===== config.mk =====
export PLATFORM = ihp-sg13g2
export DESIGN_NAME = opsum_writeback
export DESIGN_NICKNAME = d
export VERILOG_FILES = /design/src/rtl/opsum_writeback_pkg.sv /design/src/rtl/opsum_fifo.sv /design/src/rtl/opsum_writeback.sv
export SDC_FILE = /design/constraint.sdc
export NUM_CORES = 1
export LEC_CHECK = 0
export CORE_ASPECT_RATIO = 1.1
export CORE_UTILIZATION = 30
export DETAILED_ROUTE_END_ITERATION = 8
export DONT_BUFFER_PORTS = 1
export PLACE_DENSITY = 0.48
export SLEW_MARGIN = 5
export SYNTH_ARGS = -nofsm -noshare
export SYNTH_HDL_FRONTEND = slang
export SYNTH_SLANG_ARGS = --single-unit

===== constraint.sdc =====
create_clock -name clk -period 4.9 [get_ports clk]
set_clock_uncertainty 0.1 [all_clocks]
set_input_delay 0 -clock clk [delete_from_list [all_inputs] [get_ports clk]]
set_output_delay 0 -clock clk [all_outputs]
set_load 0.05 [all_outputs]

===== src/rtl/opsum_writeback_pkg.sv =====
// Shared types and constants for the opsum writeback path.
// Holds the pass FSM encoding and the staging FIFO depth.
`ifndef DATA_BITS
`define DATA_BITS 16
`endif

package opsum_writeback_pkg;

  typedef enum logic [1:0] {
    IDLE,
    COLLECT,
    DRAIN,
    DONE
  } state_e;

  localparam int FIFO_DEPTH = 2;
  localparam int FIFO_CW    = $clog2(FIFO_DEPTH + 1);

endpackage


===== src/rtl/opsum_fifo.sv =====
// Small synchronous FIFO staging opsums toward the GLB.
// Push while full and pop while empty are ignored.
module opsum_fifo #(
  parameter int WIDTH = 16,
  parameter int DEPTH = 2,
  parameter int PW    = (DEPTH > 1) ? $clog2(DEPTH) : 1,
  parameter int CW    = $clog2(DEPTH + 1)
) (
  input  logic             clk,
  input  logic             rst,
  input  logic             push,
  input  logic [WIDTH-1:0] wdata,
  input  logic             pop,
  output logic [WIDTH-1:0] rdata,
  output logic [CW-1:0]    count,
  output logic             full,
  output logic             empty
);

  logic [WIDTH-1:0] mem_q [DEPTH];
  logic [WIDTH-1:0] mem_d [DEPTH];
  logic [PW-1:0]    wr_q, wr_d;
  logic [PW-1:0]    rd_q, rd_d;
  logic [CW-1:0]    cnt_q, cnt_d;
  logic             push_ok;
  logic             pop_ok;

  assign full    = (cnt_q == CW'(DEPTH));
  assign empty   = (cnt_q == '0);
  assign push_ok = push && !full;
  assign pop_ok  = pop && !empty;
  assign rdata   = mem_q[rd_q];
  assign count   = cnt_q;

  always_comb begin
    mem_d = mem_q;
    wr_d  = wr_q;
    rd_d  = rd_q;
    cnt_d = cnt_q;
    if (push_ok) begin
      mem_d[wr_q] = wdata;
      wr_d = (wr_q == PW'(DEPTH - 1)) ? '0 : wr_q + PW'(1);
    end
    if (pop_ok) begin
      rd_d = (rd_q == PW'(DEPTH - 1)) ? '0 : rd_q + PW'(1);
    end
    unique case ({push_ok, pop_ok})
      2'b10:   cnt_d = cnt_q + CW'(1);
      2'b01:   cnt_d = cnt_q - CW'(1);
      default: cnt_d = cnt_q;
    endcase
  end

  always_ff @(posedge clk or posedge rst) begin
    if (rst) begin
      mem_q <= '{default: '0};
      wr_q  <= '0;
      rd_q  <= '0;
      cnt_q <= '0;
    end else begin
      mem_q <= mem_d;
      wr_q  <= wr_d;
      rd_q  <= rd_d;
      cnt_q <= cnt_d;
    end
  end

endmodule


===== src/rtl/opsum_writeback.sv =====
// Collects a pass of opsums from the PE array and writes them
// to consecutive GLB addresses, with optional ReLU at accept.
`ifndef DATA_BITS
`define DATA_BITS 16
`endif

module opsum_writeback
  import opsum_writeback_pkg::*;
#(
  parameter int DATA_SIZE = `DATA_BITS,
  parameter int ADDR_BITS = 16,
  parameter int CNT_BITS  = 16
) (
  input  logic                 clk,
  input  logic                 rst,
  input  logic                 start,
  input  logic [ADDR_BITS-1:0] base_addr,
  input  logic [CNT_BITS-1:0]  opsum_count,
  input  logic                 relu_en,
  input  logic                 opsum_valid,
  output logic                 opsum_ready,
  input  logic [DATA_SIZE-1:0] opsum_data,
  output logic                 glb_we,
  output logic [ADDR_BITS-1:0] glb_addr,
  output logic [DATA_SIZE-1:0] glb_wdata,
  input  logic                 glb_grant,
  output logic                 busy,
  output logic                 done
);

  state_e               state_q, state_d;
  logic [CNT_BITS-1:0]  rem_q, rem_d;
  logic [ADDR_BITS-1:0] wptr_q, wptr_d;
  logic                 relu_q, relu_d;

  logic                 push;
  logic                 pop;
  logic [DATA_SIZE-1:0] push_data;
  logic [DATA_SIZE-1:0] head;
  logic [FIFO_CW-1:0]   fifo_cnt;
  logic                 fifo_full;
  logic                 fifo_empty;
  logic                 drain_empty;

  assign opsum_ready = (state_q == COLLECT) && !fifo_full
                       && (rem_q != '0);
  assign push = opsum_valid && opsum_ready;
  assign push_data = (relu_q && opsum_data[DATA_SIZE-1])
                     ? '0 : opsum_data;

  assign glb_we    = !fifo_empty;
  assign glb_wdata = fifo_empty ? '0 : head;
  assign glb_addr  = wptr_q;
  assign pop       = glb_we && glb_grant;

  // True when the FIFO is, or is about to become, empty.
  assign drain_empty = fifo_empty
                       || (pop && fifo_cnt == FIFO_CW'(1));

  assign busy = (state_q != IDLE);
  assign done = (state_q == DONE);

  opsum_fifo #(
    .WIDTH (DATA_SIZE),
    .DEPTH (FIFO_DEPTH)
  ) u_fifo (
    .clk   (clk),
    .rst   (rst),
    .push  (push),
    .wdata (push_data),
    .pop   (pop),
    .rdata (head),
    .count (fifo_cnt),
    .full  (fifo_full),
    .empty (fifo_empty)
  );

  always_comb begin
    state_d = state_q;
    rem_d   = rem_q;
    wptr_d  = wptr_q;
    relu_d  = relu_q;
    if (pop) begin
      wptr_d = wptr_q + ADDR_BITS'(1);
    end
    unique case (state_q)
      IDLE: begin
        if (start) begin
          if (opsum_count != '0) begin
            rem_d   = opsum_count;
            wptr_d  = base_addr;
            relu_d  = relu_en;
            state_d = COLLECT;
          end else begin
            state_d = DONE;
          end
        end
      end
      COLLECT: begin
        if (push) begin
          rem_d = rem_q - CNT_BITS'(1);
          if (rem_q == CNT_BITS'(1)) begin
            state_d = DRAIN;
          end
        end
      end
      DRAIN: begin
        if (drain_empty) begin
          state_d = DONE;
        end
      end
      DONE: begin
        state_d = IDLE;
      end
      default: begin
        state_d = IDLE;
      end
    endcase
  end

  always_ff @(posedge clk or posedge rst) begin
    if (rst) begin
      state_q <= IDLE;
      rem_q   <= '0;
      wptr_q  <= '0;
      relu_q  <= 1'b0;
    end else begin
      state_q <= state_d;
      rem_q   <= rem_d;
      wptr_q  <= wptr_d;
      relu_q  <= relu_d;
    end
  end

endmodule


==> results of run 1 <==
==> routing by layer <==
layer / routed length, µm / share of wire (%) / track usage [%] / up-vias
Metal5: 1 / 0.0063 / 0 / -
Metal4: 333 / 2.1 / 0 / 2
Metal3: 7000 / 44 / 9.48 / 70
Metal2: 8560 / 54 / 15.2 / 1623
Metal1: - / - / - / 1794
==> worst reg2reg max path: cells and delay by family (launching register included) <==
kind | cells | stage delay (ns)
AO/OA/AOI/OAI | 2 | 0.27
AND/OR/NAND/NOR | 3 | 0.80
buffers and inverters | 3 | 0.69
flip-flops | 1 | 0.23
==> registers in the layout, summed over array words and instances (netlist names) <==
name	count
u_fifo.mem_q	32
glb_addr	16
rem_q	16
state_q	2
u_fifo.count	2
relu_q	1
u_fifo.rd_q	1
u_fifo.wr_q	1
==> path summary, 6_finish.rpt <==
check / start / end / slack [ns] / depth (start not counted)
max: rem_q[2]$_DFFE_PP0P_ / rem_q[15]$_DFFE_PP0P_ / 2.68 / 8
min: opsum_valid / rem_q[6]$_DFFE_PP0P_ / 0.01 / 4
max in group asynchronous: rst / rem_q[3]$_DFFE_PP0P_ / 3.78 / 5
max reg2reg: rem_q[2]$_DFFE_PP0P_ / rem_q[15]$_DFFE_PP0P_ / 2.68 / 8
min reg2reg: u_fifo.wr_q$_DFFE_PP0P_ / u_fifo.wr_q$_DFFE_PP0P_ / 0.19 / 1
min in group asynchronous: rst / glb_addr[5]$_DFF_PP0_ / 0.38 / 3
==> cells in the mapped netlist (4+ instances only) <==
cell	n	area (µm²)
nand2b_1	22	200
dfrbpq_1	71	3480
a21oi_1	43	390
buf_1	26	189
a221oi_1	11	160
mux2_1	36	653
nor2_1	19	138
a22oi_1	7	75.9
xor2_1	12	174
nand2_1	49	356
or2_1	4	36.3
nor4_1	10	109
inv_1	12	65.3
xnor2_1	7	102
nand4_1	12	131
buf_8	5	118
nand3_1	13	118
nor3_1	8	72.6
and2_1	17	154
buf_4	4	58.1
o21ai_1	33	299
==> cells by family after synthesis <==
kind of cell	Yosys count	share of synthesized area (%)
mux	36	8.91
simple gates	168	20.4
flops	71	47.4
compound gates	98	13.3
xor+xnor	19	3.76
buf+inv	49	6.11
==> final cells by class <==
type,count,area share [%]
clock buffers,17,8.20
clock inverters,9,0.536
inverters,12,0.715
multi-input cells,321,37.3
flip-flops and latches,71,38.1
repair buffers,109,15.2
==> power groups by stage <==
stage	logic (mW)	registers, mW	clock network [mW]
2_1_floorplan	0.642	1.37	0
4_1_cts	0.776	1.44	0.713
3_3_place_gp	0.670	1.44	0
5_1_grt	0.843	1.46	0.737
6_report	0.772	1.44	0.700
3_5_place_dp	0.676	1.44	0
==> per-stage QoR <==
stage | utilization (%) | worst slack, ns
floorplan | - | 3.32
global placement | 30.1 | 2.95
detailed placement | 30.1 | 2.90
CTS | 37.9 | 2.70
global route | 37.9 | 2.52
finish | 37.9 | 2.68
==> repair_timing <==
action | in CTS | in global routing
hold endpoints to repair | 77 | 0
setup buffers | 0 | 0
hold buffers | 66 | 0
==> metrics.txt, run 1 <==
Sw Ratio=between 30% and 40%; max-fanout violation count=1; layout cell share with drive strength beyond 1=3.53%; Final #Nets=586; PortBufs=0; most common cell after layout, fill and taps aside=dfrbpq_1; H-tree depth=4; most used cell, CP=buf_1; Resized cells post-CTS=0; switching power=between 0.8 and 0.9 mW; fin crit period=2.22 ns; Final ANT Viol Nets=0; via count=3,489; worst min path class=input port to flop; drt first pass iters=4; outcome=complete, but fails checks; crit end category=flop; mean post-synth cell area=16.6 µm²; Finished Layout Cells=539; Die X=184 µm; clk sinks=71; worst path bufs/invs=3; max-slew headroom at the worst pin=77.7%; # fillers=1,514; dpl cells=roughly 450; PnR Total Power=2.91 mW; final hold slack=0.0137 ns; leading cell types in the layout, fill and taps excluded=71 x dfrbpq_1, 66 x dlygate4sd3_1, 49 x nand2_1; GRT Residual Overflow=0; slowest CP cell=nor4_2; Arrival @ worst endpoint=around 2.3 ns; Distinct cells, synth=31; core box area=~24,000 µm²; gr usage total=6.03%; ys flop type=dfrbpq_1; register area=3480 µm²; Sum Neg Setup Slack=0 ns; Req. time, crit path=4.97 ns; CP cell instances=or4_1, nor4_2, a22oi_1, and2_1, buf_1, buf_1, a21oi_1, dlygate4sd3_1; Max Slew Vio Count=0; Seq pwr share=approximately half; CTS Root Cell=buf_8; Cell Pwr Density=318 nW/µm²; failing checks=fanout limit; largest net degree at the start of global routing=17; critical path launch point type=flop; post-synthesis cell count=441; I/O pin count=90; Final Cycle Share=45.3%; sequential fraction of the synthesis area=47.4%; Synth Warn #=1; Clk network pwr share=24.1%; post-synthesis register bit count=71; drt total wl=15,900 µm; DP Area=between 7000 and 8000 µm²; GPL Wtd Cong=0.518; Die Y=approximately 200 µm; leakage power=roughly 1000 nW; Num CTS Buffers=17; die area=36,600 µm²; initial antenna violation count=0; Area Growth Syn to Fin=24.6%; maximum vdd drop=1.93 mV; Int Pwr=between 2 and 2.5 mW; Row Count=43; DR WL/cell=29.5 µm; RSZ-0062 raised after global routing=no; Reg clk slew, reported paths=0.03 ns; Final setup viols=0; syn_nets=just under 500; Post-DP HPWL=12,100 µm; maximum clock frequency=0.450 GHz; CP peak stage delay=0.37 ns; global-route wire length before repair=25,100 µm; kind of critical path=flop to flop; max-cap violations=0; DRC Markers=0; initial cell density of the core=30.4%; Crit path max-delay family=simple AND/OR/NAND/NOR gates; Cell Area, Synth=7330 µm²; Slew @ Worst Pin=0.559 ns; CTS Buffer Depth=2; crit-path max FO=8; Finished Cell Area=9140 µm²; insertion delay to the later sink of the worst-skew pair=0.29 ns; initial drt markers=between 150 and 200; Fin. Hold Viols=0; Vias/cell=6.47; logic gate share of total power=26.6%; # diodes=0; Multi-input gate area=roughly 3400 µm²; # Taps=0; vias in the first global route=3,675; CTS tree=built
(Power assumes the default switching activity.)
==> inputs of run 2 (changes only) <==
Settings changed: PLACE_DENSITY 0.48 to 0.5.
Clock period 4.9 ns to 1.8 ns, I/O delays scaled along.
==> run 2 against run 1 <==
Compared with the run above: the flow still finishes with violations (fanout limit); critical path depth shrank 1; combinational power increased to 3.0 times the previous value; highest routed layer is now Metal4; via count is 1.3% higher; clock-buffer cell count did not move; sequential power grew to 2.5 times the previous value; global-route usage grew 0.12 points; non-clock buffer count is 22 higher; total power grew to 2.7 times the previous value; die area is the same; core utilization rose by 0.47 points; final area increased by 1.2%; setup slack got worse by 2.6 ns.
==> metrics.txt, run 2 (synthesized netlist as in run 1, its figures left out) <==
outcome=complete, but fails checks; failing checks=fanout limit; crit end category=flop; Area Growth Syn to Fin=26.2%; Final setup viols=0; Die X=184 µm; drt first pass iters=4; initial drt markers=163; RSZ-0062 raised after global routing=yes; Num CTS Buffers=17; Slew @ Worst Pin=0.496 ns; worst min path class=input port to flop; gr usage total=a little over 6%; max-cap violations=0; reg2reg path depth=7; global-route wire length before repair=25,200 µm; Cell Pwr Density=855 nW/µm²; initial antenna violation count=0; core box area=about 24,000 µm²; GRT Residual Overflow=0; Row Count=43; utilization after layout=38.4%; Multi-input gate area=~3400 µm²; Max Slew Vio Count=0; register area=between 3000 and 4000 µm²; die area=roughly 37,000 µm²; clk sinks=71; max reg flops=32; crit-path max FO=7; Final WS setup=0.0599 ns; Final #Nets=608; leakage power=993 nW; Req. time, crit path=1.88 ns; critical path launch point type=flop; Sum Neg Setup Slack=0 ns; PnR Total Power=7.91 mW; CTS Buffer Depth=2; CTS tree=built; GPL Wtd Cong=~0.51; Final ANT Viol Nets=0; DP Area=7510 µm²; leading cell types in the layout, fill and taps excluded=71 x dfrbpq_1, 63 x buf_1, 57 x dlygate4sd3_1; fin crit period=1.74 ns; CTS Root Cell=buf_8; WHS Path Cells=3; insertion delay to the later sink of the worst-skew pair=0.30 ns; Arrival @ worst endpoint=1.82 ns; kind of critical path=flop to flop; most common cell after layout, fill and taps aside=dfrbpq_1; maximum vdd drop=6.79 mV; initial cell density of the core=between 30% and 40%; Setup WS pre-CTS=roughly 0.18 ns; drt total wl=16,300 µm; Largest Register=u_fifo.mem_q; DRC Markers=0; H-tree depth=4; # diodes=0; I/O pin count=90; # Taps=0; vias in the first global route=3,784; Fin. Hold Viols=0; layout cell share with drive strength beyond 1=5.35%; Final Cycle Share=96.7%; largest net degree at the start of global routing=17; Reg clk slew, reported paths=0.03 ns; max-fanout violation count=1; Post-DP HPWL=around 13,000 µm; DR WL/cell=29.0 µm; maximum clock frequency=0.575 GHz; PortBufs=0; Die Y=199 µm; Vias/cell=6.30; max-slew headroom at the worst pin=80.2%; # fillers=1,519; Finished Cell Area=around 9200 µm²; via count=around 3,500
## run 2: changes by cell type in the layout (fill, tap and decap cells not counted)
cell / before / now
buf_2: 0 / 10
buf_1: 43 / 63
dlygate4sd3_1: 66 / 57
buf_8: 1 / 2
## run 2: per-layer routing
metal | GRT usage (%) | vias up | wire length (µm)
Metal5 | 0 | - | 0
Metal2 | 15.5 | 1654 | 8800
Metal1 | - | 1836 | -
Metal3 | 9.64 | 44 | 7240
Metal4 | 0.0737 | 0 | 238
## run 2: metrics by stage
| stage | hold slack, ns | std cells |
|---|---|---|
| after global placement | 0.000457 | 477 |
| after CTS | 0.0289 | 560 |
| after detailed placement | 0.00297 | 477 |
| after floorplan | -0.00443 | 441 |
| after global routing | 0.0385 | 561 |
| final | 0.0316 | 561 |
## run 2: final timing paths
kind | startpoint | endpoint | slack (ns)
worst max-delay path | rem_q[8]$_DFFE_PP0P_ | u_fifo.count[1]$_DFFE_PP0P_ | 0.06
worst min-delay path | opsum_data[15] | u_fifo.mem_q[0]$_DFFE_PP0P_ | 0.03
worst max register to register | rem_q[8]$_DFFE_PP0P_ | u_fifo.count[1]$_DFFE_PP0P_ | 0.06
worst min register to register | u_fifo.wr_q$_DFFE_PP0P_ | u_fifo.wr_q$_DFFE_PP0P_ | 0.19
max in group asynchronous | rst | u_fifo.mem_q[4]$_DFFE_PP0P_ | 0.92
min in group asynchronous | rst | glb_addr[10]$_DFF_PP0_ | 0.37
## run 2: area by class of cell
cell class              instances  area share, %
flip-flops and latches         71           37.6
multi-input cells             321           36.8
repair buffers                131           16.2
clock buffers                  17           8.10
inverters                      12          0.706
clock inverters                 9          0.530
## run 2: worst max-delay path, stage by stage, from the launching register on
cell,delay (ns)
dfrbpq_1,0.21
or4_1,0.27
nor4_2,0.27
a21oi_2,0.14
buf_2,0.14
a21oi_1,0.07
dlygate4sd3_1,0.37
nand2b_1,0.05
## run 2: repair_timing
action,CTS,global route
setup buffers,0,1
gates resized for setup,0,1
hold buffers,57,0
endpoints found under the setup margin,0,4
endpoints found under the hold margin,74,0
## run 2: where the power goes
part	total, mW	switching [mW]	internal (mW)
registers	3.66	0.480	3.18
logic	2.34	1.41	0.928
clock network	1.91	0.562	1.34
